[config.mk]
export PLATFORM = asap7
export DESIGN_NAME = aibcr3aux_osc_div_mon
export DESIGN_NICKNAME = d
export VERILOG_FILES = /design/src/rtl/aibcr3aux_osc_div_mon.sv
export SDC_FILE = /design/constraint.sdc
export NUM_CORES = 1
export LEC_CHECK = 0
export BUFFER_PORTS_ARGS = -buffer_cell BUFx2_ASAP7_75t_R
export CORE_UTILIZATION = 58
export CORNER = WC
export DETAILED_ROUTE_END_ITERATION = 6
export PLACE_DENSITY = 0.91
export SETUP_SLACK_MARGIN = 40.0
export SLEW_MARGIN = 20
export SYNTH_ARGS = -nofsm -noshare
export SYNTH_HDL_FRONTEND = slang
export SYNTH_SLANG_ARGS = --single-unit
[constraint.sdc]
# times in ps, capacitances in fF
create_clock -name clkin -period 610 [get_ports clkin]
set_clock_uncertainty 15 [all_clocks]
set_input_delay 122 -clock clkin [delete_from_list [all_inputs] [get_ports clkin]]
set_output_delay 122 -clock clkin [all_outputs]
set_load 2 [all_outputs]
[src/rtl/aibcr3aux_osc_div_mon.sv]
// Divided-oscillator frequency monitor: counts divclk rising edges over a window
// of clkin cycles and flags whether the count stays inside [lo_thr, hi_thr].
module aibcr3aux_osc_div_mon #(
    parameter int WIN_W  = 10,
    parameter int CNT_W  = 10,
    parameter int PASS_N = 2
) (
    input  logic             clkin,
    input  logic             irstb,
    input  logic             divclk,
    input  logic             mon_en,
    input  logic [WIN_W-1:0] win_len,
    input  logic [CNT_W-1:0] lo_thr,
    input  logic [CNT_W-1:0] hi_thr,
    output logic [CNT_W-1:0] edge_cnt,
    output logic             meas_done,
    output logic             osc_ok,
    output logic             osc_fail
);

    localparam int STRK_W = (PASS_N < 2) ? 1 : $clog2(PASS_N + 1);
    localparam logic [STRK_W-1:0] STRK_MAX = STRK_W'(PASS_N);

    typedef enum logic [1:0] {IDLE, SETTLE, MEASURE, EVAL} state_t;

    state_t            state;
    state_t            state_nxt;
    logic              sync1;
    logic              sync2;
    logic              hist;
    logic              edge_det;
    logic [1:0]        settle_cnt;
    logic [WIN_W-1:0]  meas_cnt;
    logic [WIN_W-1:0]  win_last;
    logic              meas_last;
    logic [CNT_W-1:0]  run_cnt;
    logic [STRK_W-1:0] streak;
    logic [STRK_W-1:0] streak_nxt;
    logic              pass;
    logic              eval_go;

    // divclk is only ever sampled as data; the third flop gives the edge history.
    always_ff @(posedge clkin or negedge irstb) begin
        if (!irstb) begin
            sync1 <= 1'b0;
            sync2 <= 1'b0;
            hist  <= 1'b0;
        end else begin
            sync1 <= divclk;
            sync2 <= sync1;
            hist  <= sync2;
        end
    end

    assign edge_det  = sync2 & ~hist;
    assign win_last  = (win_len == '0) ? '0 : win_len - WIN_W'(1);
    assign meas_last = (meas_cnt == win_last);
    assign pass      = (run_cnt >= lo_thr) && (run_cnt <= hi_thr);
    assign eval_go   = (state == EVAL) && mon_en;

    always_comb begin
        streak_nxt = '0;
        if (pass) begin
            streak_nxt = (streak == STRK_MAX) ? STRK_MAX : streak + STRK_W'(1);
        end
    end

    always_ff @(posedge clkin or negedge irstb) begin
        if (!irstb) begin
            state <= IDLE;
        end else begin
            state <= state_nxt;
        end
    end

    always_comb begin
        state_nxt = state;
        case (state)
            IDLE:    if (mon_en) state_nxt = SETTLE;
            SETTLE:  if (settle_cnt == 2'd2) state_nxt = MEASURE;
            MEASURE: if (meas_last) state_nxt = EVAL;
            EVAL:    state_nxt = MEASURE;
            default: state_nxt = IDLE;
        endcase
        if (!mon_en) begin
            state_nxt = IDLE;
        end
    end

    always_ff @(posedge clkin or negedge irstb) begin
        if (!irstb) begin
            settle_cnt <= '0;
            meas_cnt   <= '0;
        end else begin
            settle_cnt <= (state == SETTLE && mon_en) ? settle_cnt + 2'd1 : 2'd0;
            meas_cnt   <= (state == MEASURE && mon_en && !meas_last) ? meas_cnt + WIN_W'(1) : '0;
        end
    end

    // An edge seen during EVAL seeds the next window so no edge is lost.
    always_ff @(posedge clkin or negedge irstb) begin
        if (!irstb) begin
            run_cnt <= '0;
        end else if (!mon_en) begin
            run_cnt <= '0;
        end else begin
            case (state)
                MEASURE: if (edge_det && run_cnt != '1) run_cnt <= run_cnt + CNT_W'(1);
                EVAL:    run_cnt <= edge_det ? CNT_W'(1) : '0;
                default: run_cnt <= '0;
            endcase
        end
    end

    always_ff @(posedge clkin or negedge irstb) begin
        if (!irstb) begin
            edge_cnt  <= '0;
            meas_done <= 1'b0;
            osc_ok    <= 1'b0;
            osc_fail  <= 1'b0;
            streak    <= '0;
        end else begin
            meas_done <= eval_go;
            if (!mon_en) begin
                osc_ok   <= 1'b0;
                osc_fail <= 1'b0;
                streak   <= '0;
            end else if (eval_go) begin
                edge_cnt <= run_cnt;
                osc_fail <= ~pass;
                streak   <= streak_nxt;
                osc_ok   <= (streak_nxt == STRK_MAX);
            end
        end
    end

endmodule

[asap7_excerpts/config.mk]
# Some lines of asap7/config.mk
# A value set with ?= is a default, which the design's own settings replace.
export DONT_USE_CELLS          = *x1p*_ASAP7* *xp*_ASAP7*
export DONT_USE_CELLS          += SDF* ICG*
export MIN_ROUTING_LAYER       ?= M2
export MIN_CLK_ROUTING_LAYER   ?= M4
export MAX_ROUTING_LAYER       ?= M7
[asap7_excerpts/tech.lef]
# Some lines of asap7/lef/asap7_tech_1x_201209.lef
LAYER M1
  TYPE ROUTING ;
  DIRECTION VERTICAL ;
  PITCH 0.036 ;
  WIDTH 0.018 ;
END M1
LAYER M2
  TYPE ROUTING ;
  DIRECTION HORIZONTAL ;
  WIDTH 0.018 ;
  PITCH 0.045 0.036 ;
END M2
LAYER M3
  TYPE ROUTING ;
  DIRECTION VERTICAL ;
  PITCH 0.036 ;
  WIDTH 0.018 ;
END M3
LAYER M4
  TYPE ROUTING ;
  DIRECTION HORIZONTAL ;
  PITCH 0.048 ;
  WIDTH 0.024 ;
END M4
LAYER M5
  TYPE ROUTING ;
  DIRECTION VERTICAL ;
  PITCH 0.048 ;
  WIDTH 0.024 ;
END M5
LAYER M6
  TYPE ROUTING ;
  DIRECTION HORIZONTAL ;
  PITCH 0.064 ;
  WIDTH 0.032 ;
END M6
LAYER M7
  TYPE ROUTING ;
  DIRECTION VERTICAL ;
  PITCH 0.064 ;
  WIDTH 0.032 ;
  TYPE ROUTING ;
  DIRECTION VERTICAL ;
END M7
# Some lines of asap7/lef/asap7sc7p5t_28_R_1x_220121a.lef
SITE asap7sc7p5t
  CLASS CORE ;
  SIZE 0.054 BY 0.270 ;
END asap7sc7p5t
[asap7_excerpts/setRC.tcl]
# Some lines of asap7/setRC.tcl
# Resistance in kohm and capacitance in fF, per um of wire. Final timing uses extracted values instead.
set_layer_rc -layer M2 -resistance 4.62311E-02 -capacitance 1.84542E-01
set_layer_rc -layer M3 -resistance 3.63251E-02 -capacitance 1.53955E-01
set_layer_rc -layer M4 -resistance 2.03083E-02 -capacitance 1.89434E-01
set_layer_rc -layer M5 -resistance 1.93005E-02 -capacitance 1.71593E-01
set_layer_rc -layer M6 -resistance 1.18619E-02 -capacitance 1.76146E-01
set_layer_rc -layer M7 -resistance 1.25311E-02 -capacitance 1.47030E-01
set_wire_rc -signal -resistance 3.23151E-02 -capacitance 1.73323E-01
set_wire_rc -clock -resistance 5.13971E-02 -capacitance 1.44549E-01
[asap7_excerpts/cells.lib]
/* Parts of the Liberty data used for synthesis and timing (excerpt, values as in the source). It
   holds, for a selection of cell families, the type with the most instances after synthesis of the
   first run. It also covers part of the worst setup path after synthesis of the first run. Delay
   tables are given for some arcs of that path, cut to the rows and columns near its slews and
   loads. All files have the units and conditions of the first. Other cells, attributes and tables
   are omitted. */
/* asap7/lib/NLDM/asap7sc7p5t_INVBUF_RVT_SS_nldm_220122.lib.gz */
library (asap7sc7p5t_INVBUF_RVT_SS_nldm_211120) {
  delay_model : table_lookup;
  capacitive_load_unit (1,ff);
  leakage_power_unit : "1pW";
  time_unit : "1ps";
  voltage_unit : "1V";
  input_threshold_pct_fall : 50;
  input_threshold_pct_rise : 50;
  nom_temperature : 100;
  nom_voltage : 0.63;
  output_threshold_pct_fall : 50;
  output_threshold_pct_rise : 50;
  slew_lower_threshold_pct_fall : 10;
  slew_lower_threshold_pct_rise : 10;
  slew_upper_threshold_pct_fall : 90;
  slew_upper_threshold_pct_rise : 90;
  operating_conditions (PVT_0P63V_100C) {
    process : 1;
    temperature : 100;
    voltage : 0.63;
  }
  lu_table_template (delay_template_7x7_x1) {
    variable_1 : input_net_transition;
    variable_2 : total_output_net_capacitance;
  }
  cell (BUFx2_ASAP7_75t_R) {
    area : 0.0729;
    leakage_power () {
      value : 1885.9;
    }
    pin (Y) {
      direction : output;
      function : "A";
    }
    pin (A) {
      direction : input;
      capacitance : 0.5065;
    }
  }
  cell (BUFx6f_ASAP7_75t_R) {
    area : 0.1458;
    pin (Y) {
      direction : output;
      function : "A";
      timing () {
        related_pin : "A";
        timing_sense : positive_unate;
        timing_type : combinational;
        cell_fall (delay_template_7x7_x1) {
          index_1 ("5, 10");
          index_2 ("2.88, 5.76");
          values ( \
            "23.4347, 26.8166", \
            "25.3251, 28.6431" \
          );
        }
      }
    }
    pin (A) {
      direction : input;
      capacitance : 1.11924;
    }
  }
  cell (INVx1_ASAP7_75t_R) {
    area : 0.04374;
    leakage_power () {
      value : 707.158;
    }
    pin (Y) {
      direction : output;
      function : "!A";
    }
    pin (A) {
      direction : input;
      capacitance : 0.578766;
    }
  }
}
/* asap7/lib/NLDM/asap7sc7p5t_OA_RVT_SS_nldm_211120.lib.gz */
library (asap7sc7p5t_OA_RVT_SS_nldm_211120) {
  lu_table_template (delay_template_7x7_x1) {
    variable_1 : input_net_transition;
    variable_2 : total_output_net_capacitance;
  }
  cell (OAI21x1_ASAP7_75t_R) {
    area : 0.11664;
    pin (Y) {
      direction : output;
      function : "(!A1 * !A2) + (!B)";
      timing () {
        related_pin : "A1";
        timing_sense : negative_unate;
        timing_type : combinational;
        cell_rise (delay_template_7x7_x1) {
          index_1 ("10, 20");
          index_2 ("1.44, 2.88");
          values ( \
            "21.1769, 30.4519", \
            "24.2141, 33.5061" \
          );
        }
      }
    }
    pin (A1) {
      direction : input;
      capacitance : 1.02824;
    }
    pin (A2) {
      direction : input;
      capacitance : 0.874367;
    }
    pin (B) {
      direction : input;
      capacitance : 1.16756;
    }
  }
}
/* asap7/lib/NLDM/asap7sc7p5t_SEQ_RVT_SS_nldm_220123.lib */
library (asap7sc7p5t_SEQ_RVT_SS_nldm_220123) {
  cell (DFFASRHQNx1_ASAP7_75t_R) {
    area : 0.37908;
    leakage_power () {
      value : 4004.39;
    }
    pin (QN) {
      direction : output;
      function : "IQN";
    }
    pin (CLK) {
      direction : input;
      capacitance : 0.433982;
    }
    pin (D) {
      direction : input;
      capacitance : 0.527811;
    }
    pin (RESETN) {
      direction : input;
      capacitance : 0.704025;
    }
    pin (SETN) {
      direction : input;
      capacitance : 1.02641;
    }
    ff (IQN,IQNN) {
      clear : "!SETN";
      clocked_on : "CLK";
      next_state : "!D";
      preset : "!RESETN";
    }
  }
}
/* asap7/lib/NLDM/asap7sc7p5t_SIMPLE_RVT_SS_nldm_211120.lib.gz */
library (asap7sc7p5t_SIMPLE_RVT_SS_nldm_211120) {
  lu_table_template (delay_template_7x7_x1) {
    variable_1 : input_net_transition;
    variable_2 : total_output_net_capacitance;
  }
  cell (AND4x2_ASAP7_75t_R) {
    area : 0.11664;
    pin (Y) {
      direction : output;
      function : "(A * B * C * D)";
      timing () {
        related_pin : "D";
        timing_sense : positive_unate;
        timing_type : combinational;
        cell_rise (delay_template_7x7_x1) {
          index_1 ("10, 20");
          index_2 ("1.44, 2.88, 5.76");
          values ( \
            "53.3875, 60.7908, 72.8452", \
            "55.3168, 62.7108, 74.7944" \
          );
        }
      }
    }
    pin (A) {
      direction : input;
      capacitance : 0.551918;
    }
    pin (B) {
      direction : input;
      capacitance : 0.510145;
    }
    pin (C) {
      direction : input;
      capacitance : 0.506516;
    }
    pin (D) {
      direction : input;
      capacitance : 0.524189;
    }
  }
  cell (NAND2x1_ASAP7_75t_R) {
    area : 0.08748;
    leakage_power () {
      value : 1019.9;
    }
    pin (Y) {
      direction : output;
      function : "(!A) + (!B)";
    }
    pin (A) {
      direction : input;
      capacitance : 0.924899;
    }
    pin (B) {
      direction : input;
      capacitance : 0.924444;
    }
  }
  cell (OR3x1_ASAP7_75t_R) {
    area : 0.08748;
    leakage_power () {
      value : 1201.74;
    }
    pin (Y) {
      direction : output;
      function : "(A) + (B) + (C)";
      timing () {
        related_pin : "C";
        timing_sense : positive_unate;
        timing_type : combinational;
        cell_fall (delay_template_7x7_x1) {
          index_1 ("40, 80");
          index_2 ("1.44, 2.88, 5.76");
          values ( \
            "55.4759, 64.4735, 79.9924", \
            "61.5917, 70.8082, 86.4769" \
          );
        }
      }
    }
    pin (A) {
      direction : input;
      capacitance : 0.549179;
    }
    pin (B) {
      direction : input;
      capacitance : 0.510903;
    }
    pin (C) {
      direction : input;
      capacitance : 0.511424;
    }
  }
}
* Use of the excerpt's cells after synthesis of the first run *
cells by type
  library cell      count  area of all instances (um^2)
  DFFASRHQNx1       41     15.542
  INVx1             38     1.662
  NAND2x1           22     1.925
  OR3x1             17     1.487
  BUFx2             17     1.239
  OAI21x1           13     1.516
  AND4x2            4      0.467
  BUFx6f            3      0.437
  other types (29)  146    16.621
  total             301    40.897

* Slew, load and delay along the worst setup path after synthesis of the first run *
No wires, ideal clock.

launch
  path type = input to register
  arrival at the input port = 122.0 ps

arcs
  library cell  pins     edges         input slew (ps)  fanout  load (fF)  arc delay (ps)  arrival at the output (ps)
  BUFx6f        A -> Y   fall -> fall  0.0              7       4.70       23.7            145.7
  OR5x2         D -> Y   fall -> fall  15.3             4       3.11       96.9            242.6
  OR3x1         C -> Y   fall -> fall  42.7             4       2.62       63.2            305.8
  OR3x1         B -> Y   fall -> fall  37.5             2       1.38       54.5            360.3
  AND3x1        C -> Y   fall -> fall  25.6             1       1.02       31.1            391.4
  OAI21x1       A1 -> Y  fall -> rise  17.1             2       1.79       25.6            417.0
  OR4x1         A -> Y   rise -> rise  39.2             1       1.12       32.8            449.8
  BUFx6f        A -> Y   rise -> rise  21.7             10      5.13       29.6            479.4
  AND4x2        D -> Y   rise -> rise  18.5             1       0.53       50.4            529.7

at the end point
  arrival = 529.7 ps
  required time = 559.0 ps
  setup slack = 29.3 ps

==> out/results.tsv, run 1 <==
stage	metric	value	unit
clock_tree	Post-CTS Setup Inserts	0	
routing	M4 WL post-DR	53	um
clock_tree	clk sinks	41	
cells_and_area	diode count	0	
floorplanning	die width	10.40	um
sta	Hold Vio Cnt, Final	0	
routing	vias per cell	6.706	
global_route	global-route wire length before repair	1197	um
sta	Final TNS setup	0	ps
cells_and_area	nets@finish	419	
clock_tree	Clock Pin Slew Worst Setup and Hold Paths	62	ps
worst_hold_path	hold depth	1	
clock_tree	Clock Latency Late Sink	80	ps
worst_hold_path	Worst Hold Launch	divclk	
logic_synthesis	Cell Area, Synth	40.90	um^2
global_route	All-Layer GR Usage	0.08179	
sta	unrepaired setup endpoints after global routing	false	
sta	# setup viols final	0	
routing	antenna-violating nets left	0	
cells_and_area	share of cells above drive strength 1	0.3912	
setup_path	cell mode on critical path	OR2x2	
routing	M3 WL	361	um
floorplanning	Initial Utilization	0.6032	
setup_path	WP data required	646	ps
clock_tree	CTS tree	done	
sta	Slew @ Worst Pin	221.3	ps
cells_and_area	fillcell total	337	
logic_synthesis	Seq/Total Area, Yosys	0.3800	
worst_hold_path	Hold EP	sync1	
floorplanning	row cnt	30	
sta	final hold slack	18.22	ps
pwr	VDD IR max	1453	uV
routing	Starting DRT DRC Count	86	
global_route	total grt overflow	0	
setup_path	Crit path largest cell delay	152	ps
setup_path	critical-path cell list	OR3x1 -> OR5x1 -> OAI21x1 -> OR4x1 -> OR2x2 -> OR2x2 -> AND3x1	
clock_tree	hold_buf cts	0	
setup_path	Buf+Inv Stages, Crit Path	0	
place	Port Buf Inserts	46	
routing	drt drc	0	
setup_path	worst r2r path cells	7	
setup_path	CP delay by family, top	simple AND/OR/NAND/NOR gates	
pwr	Cell Pwr Density	2803	mW/mm^2
floorplanning	die area	108.1	um^2
clock_tree	Clock Path Buffers	2	
logic_synthesis	post-synth top area share	0.3800	
clock_tree	TritonCTS Buffers	5	
status	outcome	finished clean	
worst_hold_path	Hold Path Class	in2reg	
setup_path	element type at the critical path start	register	
routing	M2 Wirelength	244	um
logic_synthesis	cell type with the highest aggregate area in the netlist	DFFASRHQNx1	
setup_path	R2R setup slack	58	ps
cells_and_area	final core utilization	0.7041	
routing	Pre-antenna DRT Iters	3	
floorplanning	Die Height	10.40	um
routing	routed len/inst	1.556	um
setup_path	Critical Path AT	588	ps
sta	period utilization	0.9042	
setup_path	R2R Path End	run_cnt[4]	
global_route	vias in the first global route	2923	
run	total of max-cap violations	0	
global_route	largest net degree at the start of global routing	34	
sta	Tmin final	551.5	ps
place	dpl hpwl	560.2	um
setup_path	Worst Setup End Kind	register	
logic_synthesis	synthesis-stage register bit count	41	
pwr	P_leak	0.4872	uW
setup_path	Crit Path Class	reg2reg	
logic_synthesis	syn avg cell area	0.1359	um^2
setup_path	Max FO, Critical Path	8	
routing	Vias	2991	
clock_tree	post_cts resized	0	
sta	Slew Viols, Final	0	
clock_tree	root buffer cell	BUFx2	
logic_synthesis	Synth Instances	301	
setup_path	slowest stage cell, crit path	DFFASRHQNx1	
setup_path	reg2reg start	run_cnt[0]	
sta	FMAX	1.813	GHz
sta	relative slew slack	0.3085	
logic_synthesis	top cells by area, synth	DFFASRHQNx1, XNOR2x2, NAND2x1, INVx1, OA21x2	
floorplanning	area of the core	67.80	um^2
floorplanning	# IOs	47	
logic_synthesis	Ys Warns	1	
clock_tree	H-tree depth	2	
routing	WL final	694	um
cells_and_area	area grow syn2layout	16.72	%
place	gpl congestion	0.5715	
logic_synthesis	Synth cell types	37	
## how the worst max path moves through the flow
stage               start     endpoint  slack (ps)  cells past startpoint
2_1_floorplan  win_len[1]  meas_cnt[8]          41                     10
3_3_place_gp   win_len[4]  meas_cnt[2]           8                      9
3_5_place_dp   win_len[4]  meas_cnt[4]        0.09                      9
4_1_cts        run_cnt[0]   run_cnt[4]          64                      7
5_1_grt        run_cnt[0]   run_cnt[4]          50                      7
6_report       run_cnt[0]   run_cnt[4]          58                      7
## sequential cells by signal (all words and copies together) (netlist names), 2 cells and up
register,count
meas_cnt,10
edge_cnt,10
settle_cnt,2
state,2
run_cnt,10
## through the flow
step           power, uW  setup WS, ps  cells  instance area (um^2)
2_1_floorplan      83.29         40.67    341                 42.65
3_3_place_gp       96.80         7.790    438                 46.87
3_5_place_dp       97.42       0.09137    438                 46.87
4_1_cts            134.4         64.30    446                 47.73
5_1_grt            138.5         49.54    446                 47.73
6_report           133.8         58.46    446                 47.73
## layout make-up
class                   count  area (um^2)  share of cell area
tie cells                  41        1.793             0.03757
clock inverters             1      0.08748            0.001833
clock buffers               7       0.7727             0.01619
repair buffers             57        4.155             0.08705
inverters                  38        1.662             0.03482
flip-flops and latches     41        15.54              0.3256
multi-input cells         201        21.97              0.4603
well taps                  60        1.750             0.03665
## cell usage in the layout (no fill, tap or decap), types with 2 or more instances in the layout
master / n
AND2x2: 12
AND3x1: 11
AND3x2: 6
AND4x1: 8
AND4x2: 4
AO21x1: 9
AO221x1: 2
AO22x1: 2
AOI21x1: 5
BUFx10: 2
BUFx2: 62
DFFASRHQNx1: 41
INVx1: 38
MAJx2: 3
NAND2x1: 22
NOR2x1: 8
NOR3x1: 2
OA211x2: 7
OA21x2: 16
OA22x2: 5
OAI21x1: 13
OR2x2: 7
OR3x1: 17
OR4x1: 10
OR5x1: 2
TIEHIx1: 41
XNOR2x2: 14
XOR2x2: 7
## worst register-to-register path, delay by kind of cell (launching register included)
kind             cells  stage delay [ps]
AND/OR/NAND/NOR      6              314
flip-flops           1              152
AO/OA/AOI/OAI        1               42
## power breakdown
| part | switching, uW | internal (uW) | total, uW | leakage [uW] |
|---|---|---|---|---|
| sequential | 2.85 | 52.3 | 55.2 | 0.0836 |
| combinational | 20.1 | 20.2 | 40.7 | 0.389 |
| clock | 19.9 | 18.0 | 38.0 | 0.0146 |
## cells by family after synthesis
group                    after synthesis  share of synthesized area
other                                  1                   0.001070
AND/OR/NAND/NOR                      112                     0.2585
AO/OA/AOI/OAI                         64                     0.1825
adder cells (fa/ha/maj)                3                   0.009626
XOR/XNOR                              22                    0.08663
flip-flops                            41                     0.3800
buffers and inverters                 58                    0.08164
## routing by layer
| layer | vias up | share of wire | track usage |
|---|---|---|---|
| M1 | 1158 | - | - |
| M2 | 1641 | 0.35 | 0.1724 |
| M6 | 0 | 0 | 0 |
| M3 | 159 | 0.52 | 0.1741 |
| M5 | 0 | 0.049 | 0.02882 |
| M7 | - | 0 | 0 |
| M4 | 33 | 0.076 | 0.02143 |
## synth_stat cells, drive strengths merged
cell and number:
MAJ 3, OR2 7, AO22 2, OA21 16, AND2 12, INV 38
OR5 3, OR4 11, XOR2 7, AO21 9, AND4 12, AO32 1
AND5 1, XNOR2 15, TIEHI 1, DFFASRHQN 41, NOR3 2, OR3 17
AO221 2, NOR2 8, AND3 17, AOI21 5, AOI211 1, OA22 5
OAI21 13, OA33 1, AO222 1, NAND2 22, OA211 7, AO31 1
BUF 20
No activity file was read; power rests on OpenSTA's default activity.
==> inputs of run 2 (changes only) <==
--- a/config.mk
+++ b/config.mk
@@ -10,6 +10,7 @@
 export CORNER = WC
 export DETAILED_ROUTE_END_ITERATION = 6
 export PLACE_DENSITY = 0.91
+export REMOVE_ABC_BUFFERS = 1
 export SETUP_SLACK_MARGIN = 40.0
 export SLEW_MARGIN = 20
 export SYNTH_ARGS = -nofsm -noshare
==> run 2 against run 1 <==
Register-to-register slack improved by 11 ps. Via count up 0.97%. Maximum frequency up 2.0%. Die area is the same. Sequential share of layout area fell by 0.089 points. Wire length up 4.2%. Sequential power barely moved. Power down 0.24%. Worst setup slack improved by 11 ps. First-iteration DRC count down 43%.
==> out/results.tsv, run 2 (same netlist as run 1, synthesis figures left out) <==
stage	metric	value	unit	change
setup_path	Crit path largest cell delay	151	ps	about the same
setup_path	WP data required	646	ps	about the same
setup_path	R2R Path End	run_cnt[4]		
clock_tree	Clock Path Buffers	2		unchanged
clock_tree	TritonCTS Buffers	5		unchanged
routing	drt drc	0		unchanged
sta	period utilization	0.8861		-0.01811
sta	relative slew slack	0.3069		-0.001662
clock_tree	H-tree depth	2		unchanged
sta	FMAX	1.850	GHz	+2.0%
clock_tree	Clock Pin Slew Worst Setup and Hold Paths	61	ps	about the same
sta	unrepaired setup endpoints after global routing	false		
place	Port Buf Inserts	46		unchanged
setup_path	Critical Path AT	577	ps	-11 ps
clock_tree	post_cts resized	0		unchanged
sta	Slew @ Worst Pin	221.8	ps	+0.5317 ps
setup_path	Worst Setup End Kind	register		
floorplanning	die width	10.40	um	unchanged
status	outcome	finished clean		
floorplanning	area of the core	67.80	um^2	unchanged
cells_and_area	post-layout instance area	47.87	um^2	+0.27%
routing	Pre-antenna DRT Iters	3		unchanged
global_route	All-Layer GR Usage	0.08283		+0.001042
cells_and_area	most frequent cells in the layout	BUFx2, DFFASRHQNx1, TIEHIx1, INVx1, NAND2x1		
global_route	largest net degree at the start of global routing	34		unchanged
routing	vias per cell	6.741		+0.52%
place	dpl hpwl	575.5	um	+2.7%
floorplanning	row cnt	30		unchanged
sta	Slew Viols, Final	0		unchanged
setup_path	element type at the critical path start	register		
clock_tree	Clock Latency Late Sink	80	ps	about the same
place	gpl congestion	0.5669		-0.80%
sta	Final TNS setup	0	ps	unchanged
global_route	global-route wire length before repair	1204	um	+0.58%
routing	Starting DRT DRC Count	49		-43%
cells_and_area	share of cells above drive strength 1	0.3943		+0.003138
setup_path	worst r2r path cells	7		unchanged
worst_hold_path	Hold Path Class	in2reg		
cells_and_area	diode count	0		unchanged
clock_tree	Post-CTS Setup Inserts	0		unchanged
clock_tree	CTS tree	done		
routing	routed len/inst	1.614	um	+3.7%
floorplanning	# IOs	47		unchanged
routing	Vias	3020		+0.97%
setup_path	Max FO, Critical Path	10		+2
sta	# setup viols final	0		unchanged
routing	antenna-violating nets left	0		unchanged
clock_tree	clk sinks	41		unchanged
global_route	total grt overflow	0		unchanged
sta	Hold Vio Cnt, Final	0		unchanged
setup_path	critical-path cell list	OR3x1 -> OR5x1 -> OAI21x1 -> OR4x1 -> OR2x2 -> OR2x2 -> AND3x1		
clock_tree	root buffer cell	BUFx2		
pwr	P_leak	0.4897	uW	+0.51%
cells_and_area	most common cell after layout, fill and taps aside	BUFx2		
worst_hold_path	hold depth	1		unchanged
sta	Tmin final	540.5	ps	-11.05 ps
clock_tree	hold_buf cts	0		unchanged
setup_path	R2R setup slack	70	ps	+11 ps
pwr	VDD IR max	1179	uV	-19%
worst_hold_path	Worst Hold Launch	divclk		
run	total of max-cap violations	0		unchanged
routing	WL final	723	um	+4.2%
cells_and_area	fillcell total	348		+3.3%
setup_path	cell mode on critical path	OR2x2		
cells_and_area	nets@finish	421		+0.48%
setup_path	slowest stage cell, crit path	DFFASRHQNx1		
floorplanning	die area	108.1	um^2	unchanged
cells_and_area	area grow syn2layout	17.04	%	
setup_path	reg2reg start	run_cnt[1]		
setup_path	Crit Path Class	reg2reg		
global_route	vias in the first global route	2871		-1.8%
place	area post-placement	47.02	um^2	+0.31%
floorplanning	Die Height	10.40	um	unchanged
pwr	Cell Pwr Density	2789	mW/mm^2	-0.51%
floorplanning	Initial Utilization	0.6032		unchanged
worst_hold_path	Hold EP	sync1		
cells_and_area	top flop regs	edge_cnt: 10 flops, meas_cnt: 10 flops, run_cnt: 10 flops		
-- run 2: critical path, delay by kind of cell (launching register included) --
family	cells	cell delay [ps]
AO/OA/AOI/OAI	1	40
flip-flops	1	151
AND/OR/NAND/NOR	6	303
-- run 2: cell type report --
cell class	count	area [um^2]	share of cell area
sequential	41	15.54	0.3247
inverter	38	1.662	0.03472
tap	60	1.750	0.03655
clock buffer	7	0.7436	0.01553
timing repair buffer	59	4.301	0.08986
tie	41	1.793	0.03747
clock inverter	1	0.1021	0.002132
multi-input combinational	201	21.97	0.4590
-- run 2: stage by stage --
step                      total power, uW  instances  setup WS [ps]    util  hold WS, ps
after CTS                           134.0        448          74.50  0.7060        17.24
after global routing                138.4        448          56.01  0.7060        12.95
after floorplan                     82.21        321          45.53       -        52.23
after global placement              96.94        440          14.85  0.6935        52.44
final                               133.5        448          69.51  0.7060        19.14
after detailed placement            97.45        440          6.764  0.6935        56.28
-- run 2: per-layer routing --
metal / vias to the layer above / GRT usage / share of wire / wire length (um)
M6: 0 / 0 / 0 / 0
M4: 41 / 0.01774 / 0.082 / 59
M5: 0 / 0.02998 / 0.053 / 38
M2: 1631 / 0.1817 / 0.35 / 256
M3: 186 / 0.1733 / 0.51 / 369
M1: 1162 / - / - / -
M7: - / 0 / 0 / 0
-- run 2: how the worst max path moves through the flow --
stage	from	to	cells after the start
finish	run_cnt[1]	run_cnt[4]	7
floorplan	win_len[0]	meas_cnt[2]	7
CTS	run_cnt[1]	run_cnt[7]	7
detailed placement	win_len[2]	meas_cnt[6]	9
global route	run_cnt[1]	run_cnt[4]	7
global placement	win_len[2]	meas_cnt[2]	9
-- run 2: report_power, final --
part	switching, uW	internal (uW)	total, uW
Clock	20.3	17.2	37.4
Combinational	20.2	20.2	40.8
Sequential	2.95	52.3	55.3
Total	43.4	89.6	133
==> inputs of run 3 (changes only) <==
--- a/config.mk
+++ b/config.mk
@@ -9,7 +9,7 @@
 export CORE_UTILIZATION = 58
 export CORNER = WC
 export DETAILED_ROUTE_END_ITERATION = 6
-export PLACE_DENSITY = 0.91
+export PLACE_DENSITY = 0.94
 export REMOVE_ABC_BUFFERS = 1
 export SETUP_SLACK_MARGIN = 40.0
 export SLEW_MARGIN = 20
==> run 3 against run 2 <==
Sequential share of layout area unchanged. Core utilization unchanged. Flip-flop and latch count unchanged. Via count up 0.43%. Clock-buffer cell count unchanged. Worst setup slack worse by 2.8 ps. Wire length up 1.1%. Die area unchanged. Maximum frequency down 0.52%. Cell count unchanged. Sequential power about the same. Critical endpoint unchanged. Highest routed layer unchanged.
==> out/results.tsv, run 3 (same netlist as run 1, synthesis figures left out) <==
stage	metric	value	unit	change
setup_path	R2R setup slack	67	ps	-3 ps
sta	unrepaired setup endpoints after global routing	false		
global_route	total grt overflow	0		unchanged
setup_path	reg2reg start	run_cnt[1]		
clock_tree	H-tree depth	2		unchanged
routing	Pre-antenna DRT Iters	4		+1
clock_tree	post_cts resized	0		unchanged
floorplanning	area of the core	67.80	um^2	unchanged
cells_and_area	fillcell total	328		-5.7%
sta	Hold Vio Cnt, Final	0		unchanged
floorplanning	Die Height	10.40	um	unchanged
clock_tree	CTS tree	done		
clock_tree	TritonCTS Buffers	5		unchanged
status	outcome	finished clean		
clock_tree	Clock Path Buffers	2		unchanged
worst_hold_path	Hold Path Class	in2reg		
routing	WL final	731	um	+1.1%
sta	Tmin final	543.3	ps	+2.824 ps
routing	drt drc	0		unchanged
setup_path	worst r2r path cells	7		unchanged
setup_path	Max FO, Critical Path	10		unchanged
cells_and_area	top flop regs	edge_cnt: 10 flops, meas_cnt: 10 flops, run_cnt: 10 flops		
setup_path	slowest stage cell, crit path	DFFASRHQNx1		
cells_and_area	share of cells above drive strength 1	0.3943		unchanged
routing	routed len/inst	1.632	um	+1.1%
sta	period utilization	0.8907		+0.004629
cells_and_area	area of the multi-input gates	21.97	um^2	unchanged
place	dpl hpwl	580.3	um	+0.83%
setup_path	CP delay by family, top	simple AND/OR/NAND/NOR gates		
setup_path	CP Depth	7		unchanged
clock_tree	Clock Latency Late Sink	82	ps	+2 ps
routing	Starting DRT DRC Count	93		+90%
floorplanning	Initial Utilization	0.6032		unchanged
setup_path	R2R Path End	run_cnt[4]		
setup_path	cell mode on critical path	OR2x2		
pwr	Cell Pwr Density	2796	mW/mm^2	+0.25%
setup_path	crit path to	run_cnt[4]		
cells_and_area	most common cell after layout, fill and taps aside	BUFx2		
clock_tree	hold_buf cts	0		unchanged
routing	Vias	3033		+0.43%
pwr	VDD IR max	1086	uV	-7.9%
setup_path	critical-path cell list	OR3x1 -> OR5x1 -> OAI21x1 -> OR4x1 -> OR2x2 -> OR2x2 -> AND3x1		
setup_path	CP startpoint	run_cnt[1]		
sta	FMAX	1.841	GHz	-0.52%
clock_tree	clk sinks	41		unchanged
place	gpl congestion	0.5945		+4.9%
global_route	largest net degree at the start of global routing	29		-15%
floorplanning	die area	108.1	um^2	unchanged
floorplanning	die width	10.40	um	unchanged
routing	antenna-violating nets left	0		unchanged
cells_and_area	nets@finish	421		unchanged
cells_and_area	most frequent cells in the layout	BUFx2, DFFASRHQNx1, TIEHIx1, INVx1, NAND2x1		
setup_path	Critical Path AT	580	ps	+3 ps
clock_tree	Clock Pin Slew Worst Setup and Hold Paths	57	ps	-3 ps
setup_path	element type at the critical path start	register		
cells_and_area	area grow syn2layout	17.04	%	unchanged
clock_tree	Post-CTS Setup Inserts	0		unchanged
global_route	All-Layer GR Usage	0.08382		+0.0009885
sta	Final TNS setup	0	ps	unchanged
cells_and_area	diode count	0		unchanged
sta	Slew @ Worst Pin	206.1	ps	-15.68 ps
setup_path	Worst Setup End Kind	register		
floorplanning	# IOs	47		unchanged
worst_hold_path	hold depth	1		unchanged
run	total of max-cap violations	0		unchanged
clock_tree	root buffer cell	BUFx2		
sta	# setup viols final	0		unchanged
setup_path	Crit path largest cell delay	153	ps	+2 ps
sta	Slew Viols, Final	0		unchanged
setup_path	Buf+Inv Stages, Crit Path	0		unchanged
place	Port Buf Inserts	46		unchanged
global_route	global-route wire length before repair	1208	um	+0.33%
floorplanning	row cnt	30		unchanged
setup_path	Crit Path Class	reg2reg		
routing	vias per cell	6.770		+0.43%
cells_and_area	FF/Latch Area	15.54	um^2	unchanged
sta	relative slew slack	0.3559		+0.04899
pwr	P_leak	0.4897	uW	unchanged
cells_and_area	final core utilization	0.7060		unchanged
global_route	vias in the first global route	2846		-0.87%
setup_path	WP data required	647	ps	about the same
run 3: final cells by class:
type,instances,share of cell area
flip-flops and latches,41,0.3247
repair buffers,59,0.08986
multi-input cells,201,0.4590
clock inverters,1,0.002132
well taps,60,0.03655
tie cells,41,0.03747
inverters,38,0.03472
clock buffers,7,0.01553
run 3: worst min path at each step:
stage	slack [ps]	endpoint	startpoint
after global routing	9	sync1	divclk
after floorplan	52	sync2	sync1
after global placement	53	sync2	sync1
after CTS	14	sync1	divclk
final	18	sync1	divclk
after detailed placement	53	sync2	sync1
run 3: power by group:
group,internal [uW],total (uW),switching (uW)
Sequential,52.2,55.3,2.96
Combinational,20.2,40.9,20.4
Clock,17.2,37.6,20.4
run 3: through the flow:
step | power (uW) | std cells | setup WS, ps | hold slack [ps] | instance area, um^2
6_report | 133.8 | 448 | 66.68 | 17.84 | 47.87
5_1_grt | 138.9 | 448 | 47.17 | 9.032 | 47.87
4_1_cts | 134.5 | 448 | 70.30 | 14.34 | 47.87
3_5_place_dp | 97.72 | 440 | 8.227 | 52.94 | 47.02
3_3_place_gp | 96.84 | 440 | 13.62 | 52.54 | 47.02
2_1_floorplan | 82.21 | 321 | 45.53 | 52.23 | 40.97
run 3: per-layer routing:
| metal | global-route usage | vias to the layer above | wire length (um) |
|---|---|---|---|
| M4 | 0.01959 | 46 | 63 |
| M2 | 0.1821 | 1630 | 242 |
| M5 | 0.03190 | 0 | 41 |
| M1 | - | 1163 | - |
| M3 | 0.1744 | 194 | 384 |
| M6 | 0 | 0 | 0 |
| M7 | 0 | - | 0 |
